`src/rtl/apu_mixer_dac_if.sv`:
```
// Channel-level bundle between the APU voices and the mixer/DAC block.
// The master side drives channel levels and controls; the slave side returns the mix and bitstream.
interface apu_mixer_dac_if;
   logic       enable;
   logic [1:0] master_shift;
   logic [3:0] pulse1_in;
   logic [3:0] pulse2_in;
   logic [3:0] triangle_in;
   logic [3:0] noise_in;
   logic [7:0] mix_out;
   logic       mix_valid;
   logic       dac_out;

   modport master (
      output enable,
      output master_shift,
      output pulse1_in,
      output pulse2_in,
      output triangle_in,
      output noise_in,
      input  mix_out,
      input  mix_valid,
      input  dac_out
   );

   modport slave (
      input  enable,
      input  master_shift,
      input  pulse1_in,
      input  pulse2_in,
      input  triangle_in,
      input  noise_in,
      output mix_out,
      output mix_valid,
      output dac_out
   );
endinterface

```
`src/rtl/apu_mixer_dac.sv`:
```
// Samples the four APU channel levels every SAMPLE_DIV clocks, forms a weighted
// attenuated 8-bit mix and drives a first-order delta-sigma bitstream from it.
module apu_mixer_dac #(
   parameter int SAMPLE_DIV = 32
) (
   input  logic            clk,
   input  logic            rst_n,
   apu_mixer_dac_if.slave  bus
);

   localparam int CNT_W = (SAMPLE_DIV > 1) ? $clog2(SAMPLE_DIV) : 1;
   localparam logic [CNT_W-1:0] CNT_MAX = CNT_W'(SAMPLE_DIV - 1);

   logic [CNT_W-1:0] sample_cnt;
   logic             strobe;
   logic             strobe_d;

   logic [3:0] pulse1_q;
   logic [3:0] pulse2_q;
   logic [3:0] triangle_q;
   logic [3:0] noise_q;

   logic [8:0] raw_mix;
   logic [7:0] mix_shifted;
   logic [7:0] mix_q;
   logic       mix_valid_q;

   logic [7:0] acc_q;
   logic [8:0] acc_next;
   logic       dac_q;

   assign strobe = (sample_cnt == CNT_MAX);

   // Free-running sample divider; keeps counting while muted so the sample grid never shifts.
   always_ff @(posedge clk) begin
      if (!rst_n) begin
         sample_cnt <= '0;
      end else if (strobe) begin
         sample_cnt <= '0;
      end else begin
         sample_cnt <= sample_cnt + 1'b1;
      end
   end

   always_ff @(posedge clk) begin
      if (!rst_n) begin
         pulse1_q   <= '0;
         pulse2_q   <= '0;
         triangle_q <= '0;
         noise_q    <= '0;
         strobe_d   <= 1'b0;
      end else begin
         strobe_d <= strobe;
         if (strobe) begin
            pulse1_q   <= bus.pulse1_in;
            pulse2_q   <= bus.pulse2_in;
            triangle_q <= bus.triangle_in;
            noise_q    <= bus.noise_in;
         end
      end
   end

   // Worst case 2*15 + 2*15 + 3*15 + 2*15 = 135, so the shifted result always fits in 8 bits.
   always_comb begin
      raw_mix     = 9'(pulse1_q)   * 9'd2
                  + 9'(pulse2_q)   * 9'd2
                  + 9'(triangle_q) * 9'd3
                  + 9'(noise_q)    * 9'd2;
      mix_shifted = 8'(raw_mix >> bus.master_shift);
   end

   always_ff @(posedge clk) begin
      if (!rst_n) begin
         mix_q       <= '0;
         mix_valid_q <= 1'b0;
      end else begin
         mix_valid_q <= strobe_d;
         if (strobe_d) begin
            mix_q <= bus.enable ? mix_shifted : 8'd0;
         end
      end
   end

   // Only the low byte of the accumulator feeds back; the carry out is the output bit.
   assign acc_next = {1'b0, acc_q} + {1'b0, mix_q};

   always_ff @(posedge clk) begin
      if (!rst_n) begin
         acc_q <= '0;
         dac_q <= 1'b0;
      end else if (!bus.enable) begin
         acc_q <= '0;
         dac_q <= 1'b0;
      end else begin
         acc_q <= acc_next[7:0];
         dac_q <= acc_next[8];
      end
   end

   assign bus.mix_out   = mix_q;
   assign bus.mix_valid = mix_valid_q;
   assign bus.dac_out   = dac_q;

endmodule

```
`src/flat_wrapper.sv`:
```
// flat-port wrapper written by rule: the top's interface ports become plain ports
module apu_mixer_dac_flat 
#(
   parameter int SAMPLE_DIV = 32
)
  (clk, rst_n, bus_enable, bus_master_shift, bus_pulse1_in, bus_pulse2_in, bus_triangle_in, bus_noise_in, bus_mix_out, bus_mix_valid, bus_dac_out);
  apu_mixer_dac_if bus_i ();
  input  logic clk;
  input  logic rst_n;
  input wire logic [$bits(bus_i.enable)-1:0] bus_enable;
  input wire logic [$bits(bus_i.master_shift)-1:0] bus_master_shift;
  input wire logic [$bits(bus_i.pulse1_in)-1:0] bus_pulse1_in;
  input wire logic [$bits(bus_i.pulse2_in)-1:0] bus_pulse2_in;
  input wire logic [$bits(bus_i.triangle_in)-1:0] bus_triangle_in;
  input wire logic [$bits(bus_i.noise_in)-1:0] bus_noise_in;
  output wire logic [$bits(bus_i.mix_out)-1:0] bus_mix_out;
  output wire logic [$bits(bus_i.mix_valid)-1:0] bus_mix_valid;
  output wire logic [$bits(bus_i.dac_out)-1:0] bus_dac_out;
  assign bus_i.enable = bus_enable;
  assign bus_i.master_shift = bus_master_shift;
  assign bus_i.pulse1_in = bus_pulse1_in;
  assign bus_i.pulse2_in = bus_pulse2_in;
  assign bus_i.triangle_in = bus_triangle_in;
  assign bus_i.noise_in = bus_noise_in;
  assign bus_mix_out = bus_i.mix_out;
  assign bus_mix_valid = bus_i.mix_valid;
  assign bus_dac_out = bus_i.dac_out;
  apu_mixer_dac #(.SAMPLE_DIV(SAMPLE_DIV)) u_core (.clk(clk), .rst_n(rst_n), .bus(bus_i));
endmodule
```
`config.mk`:
```
export PLATFORM = ihp-sg13g2
export DESIGN_NAME = apu_mixer_dac_flat
export DESIGN_NICKNAME = d
export VERILOG_FILES = /design/src/rtl/apu_mixer_dac_if.sv /design/src/rtl/apu_mixer_dac.sv /design/src/flat_wrapper.sv
export SDC_FILE = /design/constraint.sdc
export NUM_CORES = 1
export LEC_CHECK = 0
export ABC_AREA = 1
export BUFFER_PORTS_ARGS = -buffer_cell sg13g2_buf_2
export CORE_ASPECT_RATIO = 0.5
export CORE_MARGIN = 17
export CORE_UTILIZATION = 35
export CTS_CLUSTER_DIAMETER = 30
export DETAILED_ROUTE_END_ITERATION = 8
export SLEW_MARGIN = 20
export SYNTH_ARGS = -nofsm -noshare
export SYNTH_HDL_FRONTEND = slang
export SYNTH_SLANG_ARGS = --single-unit
```
`constraint.sdc`:
```
create_clock -name clk -period 4.44 [get_ports clk]
set_input_delay 0.444 -clock clk [delete_from_list [all_inputs] [get_ports clk]]
set_output_delay 0.444 -clock clk [all_outputs]
set_load 0.05 [all_outputs]
```
==> reports/qor.txt, run 1 <==
pins over their fanout limit: 0
register clock-pin slew on the reported worst setup and hold paths: 0.03 ns
final slew viol count: 0
CTS hold repair buffers: 0
DRC: 0
Setup violations, final: 0
FF+latch count, synth: 40
Starting Density: 36.7%
min-delay src: u_core.sample_cnt[0]$_SDFF_PP0_
utilization after layout: 43.3%
Worst Skew: 0.00179 ns
Slew @ Worst Pin: 0.279 ns
PortBufs: 30
Post-CTS Repair Setup Buffers: 0
Max clock buf depth: 2
gr ovfl total: 0
Distinct cells, synth: 23
Well Taps: 0
Rel. slew slack: 88.9%
top cells by area, synth: dfrbpq_1, nand2_1, inv_1, xor2_1, o21ai_1
GR Util All Layers: 4.63%
Metal3 WL post-DR: 3160 microns
unrepaired setup endpoints after global routing: no
via-per-instance ratio: 4.95
PwrDens: 145 mW/mm^2
Syn Inst Count: 327
largest net degree at the start of global routing: 9
Critical Path RT: 4.49 ns
Hold/Removal Path Class: reg -> reg
reg2reg start: u_core.pulse2_q[0]$_SDFFE_PN0P_
Max Freq: 530 MHz
sequential share of the synthesized area: 44.8%
cell taking the most area after synthesis: dfrbpq_1
die width: 192 microns
endpoint class of the critical path: flop
CP arrival: 1.93 ns
Final ANT Viol Nets: 0
final WL: 6790 microns
footprint of the multi-input gates: 0.00208 sq mm
Core Region: 0.0119 sq mm
GPL Wtd Cong: 0.469
Die Area: 0.0217 sq mm
nets@finish: 430
P&R area growth vs syn: 17.9%
minimum clock period: 1.89 ns
CTS tree: done
Synth top area share: 44.8%
via count: 2015
drt first pass iters: 5
# rows: 20
1st-iter DRT viols: 71
WL Metal2: 3570 microns
hold path depth: 1
FF-to-FF End: u_core.bus.mix_out[6]$_SDFFE_PN0P_
FF+latch area: 0.00196 sq mm
Top FF cell, synth: dfrbpq_1
mapped cell area: 0.00437 sq mm
Crit Path Class: reg -> reg
post_cts resized: 0
post-DP HPWL: 5560 microns
P_leak: 436 nW
startpoint types: flop
worst vdd ir: 2.44 mV
DR WL/cell: 16.7 microns
Syn. warnings: 1
Worst-Skew Late Latency: 0.17 ns
pre-CTS setup slack: 2.58 ns
max_cap viols: 0
top-count cell post-synth: nand2_1
initial antenna violation count: 0
setup ws final: 2.55 ns
Die Span Y: 113 microns
CTS Sinks: 40
mean area per synthesized cell: 13.4 sq um
crit path launch: u_core.pulse2_q[0]$_SDFFE_PN0P_
share of layout cells above drive strength 1: 13.0%
first-pass GRT wire length: 11500 microns
CP Max Fanout: 4
io pins: 31
CTS buffer count: 9
fin crit share: 42.5%
r2r setup slk: 2.55 ns
endpoints failing hold: 0
Hold Path Sink: u_core.sample_cnt[0]$_SDFF_PP0_
routed wl Metal4: 55 microns
most common library cells after synthesis: nand2_1, inv_1, dfrbpq_1, o21ai_1, nand3_1
FF-to-FF path depth: 14
number of global-route vias before repair: 2172
status: finished clean
H-tree depth: 3
Fillers: 771
setup total negative slack: 0 ns
Ant. Diodes: 0
clock root buffer: buf_8
[worst max-delay path, cell delays in order, from the launching register on]
cell and delay, ns:
dfrbpq_1 0.21, nand2_2 0.07, o21ai_1 0.17, nand2_2 0.11, nand3_1 0.07, nand3_1 0.16
nand3_1 0.10, nand3_1 0.13, and2_1 0.11, xnor2_1 0.16, nand3_1 0.19, nor2_2 0.11
inv_1 0.06, nand3_1 0.05, a21oi_1 0.07
[where the power goes]
part | switching (mW) | internal, mW
combinational | 0.0128 | 0.00689
clock | 0.0898 | 0.148
sequential | 0.000728 | 0.490
total | 0.103 | 0.645
[flip-flops by register name, indices dropped and copies added (netlist names)]
| register | cells |
|---|---|
| u_core.strobe_d | 1 |
| u_core.bus.dac_out | 1 |
| u_core.pulse2_q | 4 |
| u_core.sample_cnt | 5 |
| u_core.pulse1_q | 4 |
| u_core.acc_q | 8 |
| u_core.bus.mix_out | 8 |
| u_core.bus.mix_valid | 1 |
| u_core.noise_q | 4 |
| u_core.triangle_q | 4 |
[placed cells by master, fill, tap and decap left out]
cell type | synthesis | routed
nand2_1 | 81 | 81
inv_1 | 54 | 54
dfrbpq_1 | 40 | 40
tiehi | 1 | 40
buf_2 | 0 | 30
o21ai_1 | 22 | 22
nand3_1 | 21 | 21
nor2_1 | 19 | 19
a21oi_1 | 18 | 18
xor2_1 | 14 | 14
xnor2_1 | 11 | 11
buf_8 | 0 | 9
nor3_1 | 8 | 8
nand2_2 | 8 | 8
buf_1 | 4 | 6
nor2b_1 | 5 | 5
nand2b_1 | 4 | 4
a22oi_1 | 4 | 4
a21o_1 | 3 | 3
nor2_2 | 3 | 3
a21oi_2 | 2 | 2
and2_1 | 2 | 2
nor2b_2 | 1 | 1
nand4_1 | 1 | 1
and3_1 | 1 | 1
[area by class of cell]
| type | count | share of cell area, % |
|---|---|---|
| repair buffers | 36 | 6.13 |
| clock buffers | 9 | 4.12 |
| flip-flops and latches | 40 | 38.0 |
| multi-input cells | 228 | 40.4 |
| tie cells | 40 | 5.63 |
| inverters | 54 | 5.70 |
[routing by layer]
metal / share of wire (%) / track usage [%] / vias up
Metal1: - / - / 1178
Metal2: 53 / 10.7 / 827
Metal3: 46 / 8.16 / 10
Metal4: 0.81 / 0 / 0
Metal5: 0 / 0 / -
[kinds of logic after synthesis]
| kind of cell | count (synthesis) | synth area share [%] |
|---|---|---|
| AO/OA/AOI/OAI | 49 | 10.8 |
| AND/OR/NAND/NOR | 154 | 28.5 |
| other | 1 | 0.166 |
| flip-flops | 40 | 44.8 |
| buffers and inverters | 58 | 7.39 |
| XOR/XNOR | 25 | 8.30 |
[stage by stage]
stage | hold slack, ns | power, mW | cell area (sq um) | cells
final | 0.272 | 0.749 | 5150 | 407
after CTS | 0.278 | 0.756 | 5150 | 407
after detailed placement | 0.270 | 0.514 | 4940 | 398
after global routing | 0.297 | 0.773 | 5150 | 407
after floorplan | 0.246 | 0.505 | 4650 | 366
after global placement | 0.263 | 0.514 | 4940 | 398
[how the worst max path moves through the flow]
| stage | to | cells after the start | slack [ns] |
|---|---|---|---|
| final | u_core.bus.mix_out[6]$_SDFFE_PN0P_ | 14 | 2.55 |
| after global routing | u_core.bus.mix_out[6]$_SDFFE_PN0P_ | 15 | 2.34 |
| after CTS | u_core.bus.mix_out[6]$_SDFFE_PN0P_ | 14 | 2.56 |
| after detailed placement | u_core.bus.mix_out[6]$_SDFFE_PN0P_ | 14 | 2.58 |
| after global placement | u_core.bus.mix_out[6]$_SDFFE_PN0P_ | 14 | 2.63 |
| after floorplan | u_core.acc_q[7]$_SDFF_PN0_ | 19 | 2.82 |
Power figures use the tool's default switching activity.
==> run 2: changes to the inputs <==
--- a/config.mk
+++ b/config.mk
@@ -5,7 +5,7 @@
 export SDC_FILE = /design/constraint.sdc
 export NUM_CORES = 1
 export LEC_CHECK = 0
-export ABC_AREA = 1
+export ABC_AREA = 0
 export BUFFER_PORTS_ARGS = -buffer_cell sg13g2_buf_2
 export CORE_ASPECT_RATIO = 0.5
 export CORE_MARGIN = 17
==> constraint.sdc (replaced) <==
create_clock -name clk -period 1.8 [get_ports clk]
set_input_delay 0.18 -clock clk [delete_from_list [all_inputs] [get_ports clk]]
set_output_delay 0.18 -clock clk [all_outputs]
set_load 0.05 [all_outputs]
==> reports/qor.txt, run 2 <==
Worst-Skew Late Latency: 0.17 ns
Well Taps: 0
register clock-pin slew on the reported worst setup and hold paths: 0.03 ns
largest net degree at the start of global routing: 9
io pins: 31
Die Span Y: 123 microns
clock root buffer: buf_8
r2r setup slk: -0.14 ns
final slew viol count: 0
max_cap viols: 0
Ant. Diodes: 0
Critical Path RT: 1.84 ns
DRC: 0
Setup violations, final: 7
unrepaired setup endpoints after global routing: yes
Distinct cells, synth: 32
endpoints failing hold: 0
Hold/Removal Path Class: in -> reg
Metal3 WL post-DR: 4210 microns
Core Region: 0.0155 sq mm
Starting Density: 36.0%
H-tree depth: 3
share of layout cells above drive strength 1: 16.3%
Synth top area share: 35.2%
status: finished with violations
minimum clock period: 1.94 ns
CP arrival: 1.98 ns
Top FF cell, synth: dfrbpq_1
Die Area: 0.0262 sq mm
commonest non-fill, non-tap cell in the layout: buf_1
Max Freq: 515 MHz
final instance area: 0.00689 sq mm
PortBufs: 30
Rel. slew slack: 88.5%
endpoint class of the critical path: flop
initial antenna violation count: 0
commonest cells after routing, fill and taps aside: buf_1, buf_2, tiehi
nets@finish: 546
Max clock buf depth: 2
routed wl Metal4: 190 microns
PwrDens: 272 mW/mm^2
hold path depth: 3
cell taking the most area after synthesis: dfrbpq_1
Post-DP Area: 0.00639 sq mm
most common library cells after synthesis: dfrbpq_1, nor2_1, nand2_1, xnor2_1, mux2_1
fin crit share: 108%
Syn Inst Count: 378
# rows: 23
utilization after layout: 44.5%
GPL Wtd Cong: 0.460
FF-to-FF path depth: 14
Crit Path Class: reg -> reg
setup ws final: -0.143 ns
P_leak: 558 nW
Final ANT Viol Nets: 0
DR WL/cell: 18.8 microns
CTS buffer count: 9
drt first pass iters: 4
GR Util All Layers: 5.00%
Syn. warnings: 1
via-per-instance ratio: 5.43
gr ovfl total: 0
mean area per synthesized cell: 14.7 sq um
final WL: 9820 microns
number of global-route vias before repair: 2790
pins over their fanout limit: 0
startpoint types: flop
WL Metal2: 5410 microns
CTS Sinks: 40
top-count cell post-synth: dfrbpq_1
P&R area growth vs syn: 23.7%
failing checks: setup timing
1st-iter DRT viols: 199
worst vdd ir: 7.73 mV
die width: 212 microns
mapped cell area: 0.00557 sq mm
CTS tree: done
Slew @ Worst Pin: 0.289 ns
CP Max Fanout: 5
post-DP HPWL: 7530 microns
top cells by area, synth: dfrbpq_1, xnor2_1, mux2_1, nor2_1, nand2_1
sequential share of the synthesized area: 35.2%
first-pass GRT wire length: 15500 microns
FF+latch count, synth: 40
via count: 2842
Worst Skew: 0.00345 ns
run 2: changes by cell type after synthesis, sizes merged, moves of 13 or more:
cell   previous run  this run
and2              2        22
inv              54        15
mux2              0        24
nand2            89        32
xnor2            11        32
nor2             22        35
buf               4        23
run 2: per-stage QoR:
step	setup slack [ns]	instances	power, mW	hold slack (ns)	setup TNS, ns
global route	-0.272	523	1.94	0.184	-1.68
finish	-0.143	523	1.87	0.195	-0.582
detailed placement	-0.0859	494	1.28	0.290	-0.509
global placement	-0.0654	494	1.27	0.282	-0.305
floorplan	-0.0113	417	1.25	0.270	-0.0113
CTS	-0.0404	513	1.90	0.182	-0.199
run 2: final timing paths:
check | start | end
hold / removal | bus_enable | u_core.acc_q[7]$_SDFF_PN0_
setup / recovery | u_core.pulse2_q[0]$_SDFFE_PN0P_ | u_core.bus.mix_out[4]$_SDFFE_PN0P_
hold reg to reg | u_core.sample_cnt[0]$_SDFF_PP0_ | u_core.sample_cnt[0]$_SDFF_PP0_
setup reg to reg | u_core.pulse2_q[0]$_SDFFE_PN0P_ | u_core.bus.mix_out[4]$_SDFFE_PN0P_
run 2: repair_timing:
| action | in CTS | in global routing |
|---|---|---|
| setup endpoints to repair | 7 | 8 |
| setup buffers | 10 | 13 |
| gates resized for setup | 12 | 20 |
| pin swaps | 17 | 34 |
| hold buffers | 0 | 0 |
| hold endpoints to repair | 0 | 0 |
run 2: kinds of logic after synthesis:
family,count (synthesis),synth area share (%)
AND/OR/NAND/NOR,158,25.4
AO/OA/AOI/OAI,75,14.2
XOR/XNOR,42,10.9
flip-flops,40,35.2
buffers and inverters,38,6.32
multiplexers,24,7.82
other,1,0.130
run 2: critical path, stage by stage, from the launching register on:
cell and delay (ns):
dfrbpq_2 0.19, buf_2 0.08, buf_1 0.07, xor2_1 0.16
buf_2 0.14, a22oi_1 0.10, mux2_1 0.17, buf_1 0.09
nor4_2 0.12, nor2_1 0.09, a221oi_1 0.17, buf_2 0.15
mux2_1 0.17, a22oi_1 0.07, a221oi_1 0.05
run 2: area by class of cell:
cell class                      count  area [sq um]
Fill cell                         993          8590
Multi-Input combinational cell    299          3360
Sequential cell                    40          1970
Timing Repair Buffer              120           971
Tie cell                           40           290
Clock buffer                        9           212
Inverter                           15          81.6
run 2: routing by layer:
layer / GRT usage (%) / share of wire (%) / up-vias
Metal2: 12.1 / 55 / 1222
Metal3: 8.33 / 43 / 31
Metal1: - / - / 1589
Metal5: 0 / 0 / -
Metal4: 0 / 1.9 / 0
run 2: power by group:
| group | switching [mW] | total, mW | internal [mW] |
|---|---|---|---|
| Sequential | 0.00288 | 1.21 | 1.21 |
| Clock | 0.236 | 0.604 | 0.367 |
| Combinational | 0.0324 | 0.0530 | 0.0206 |
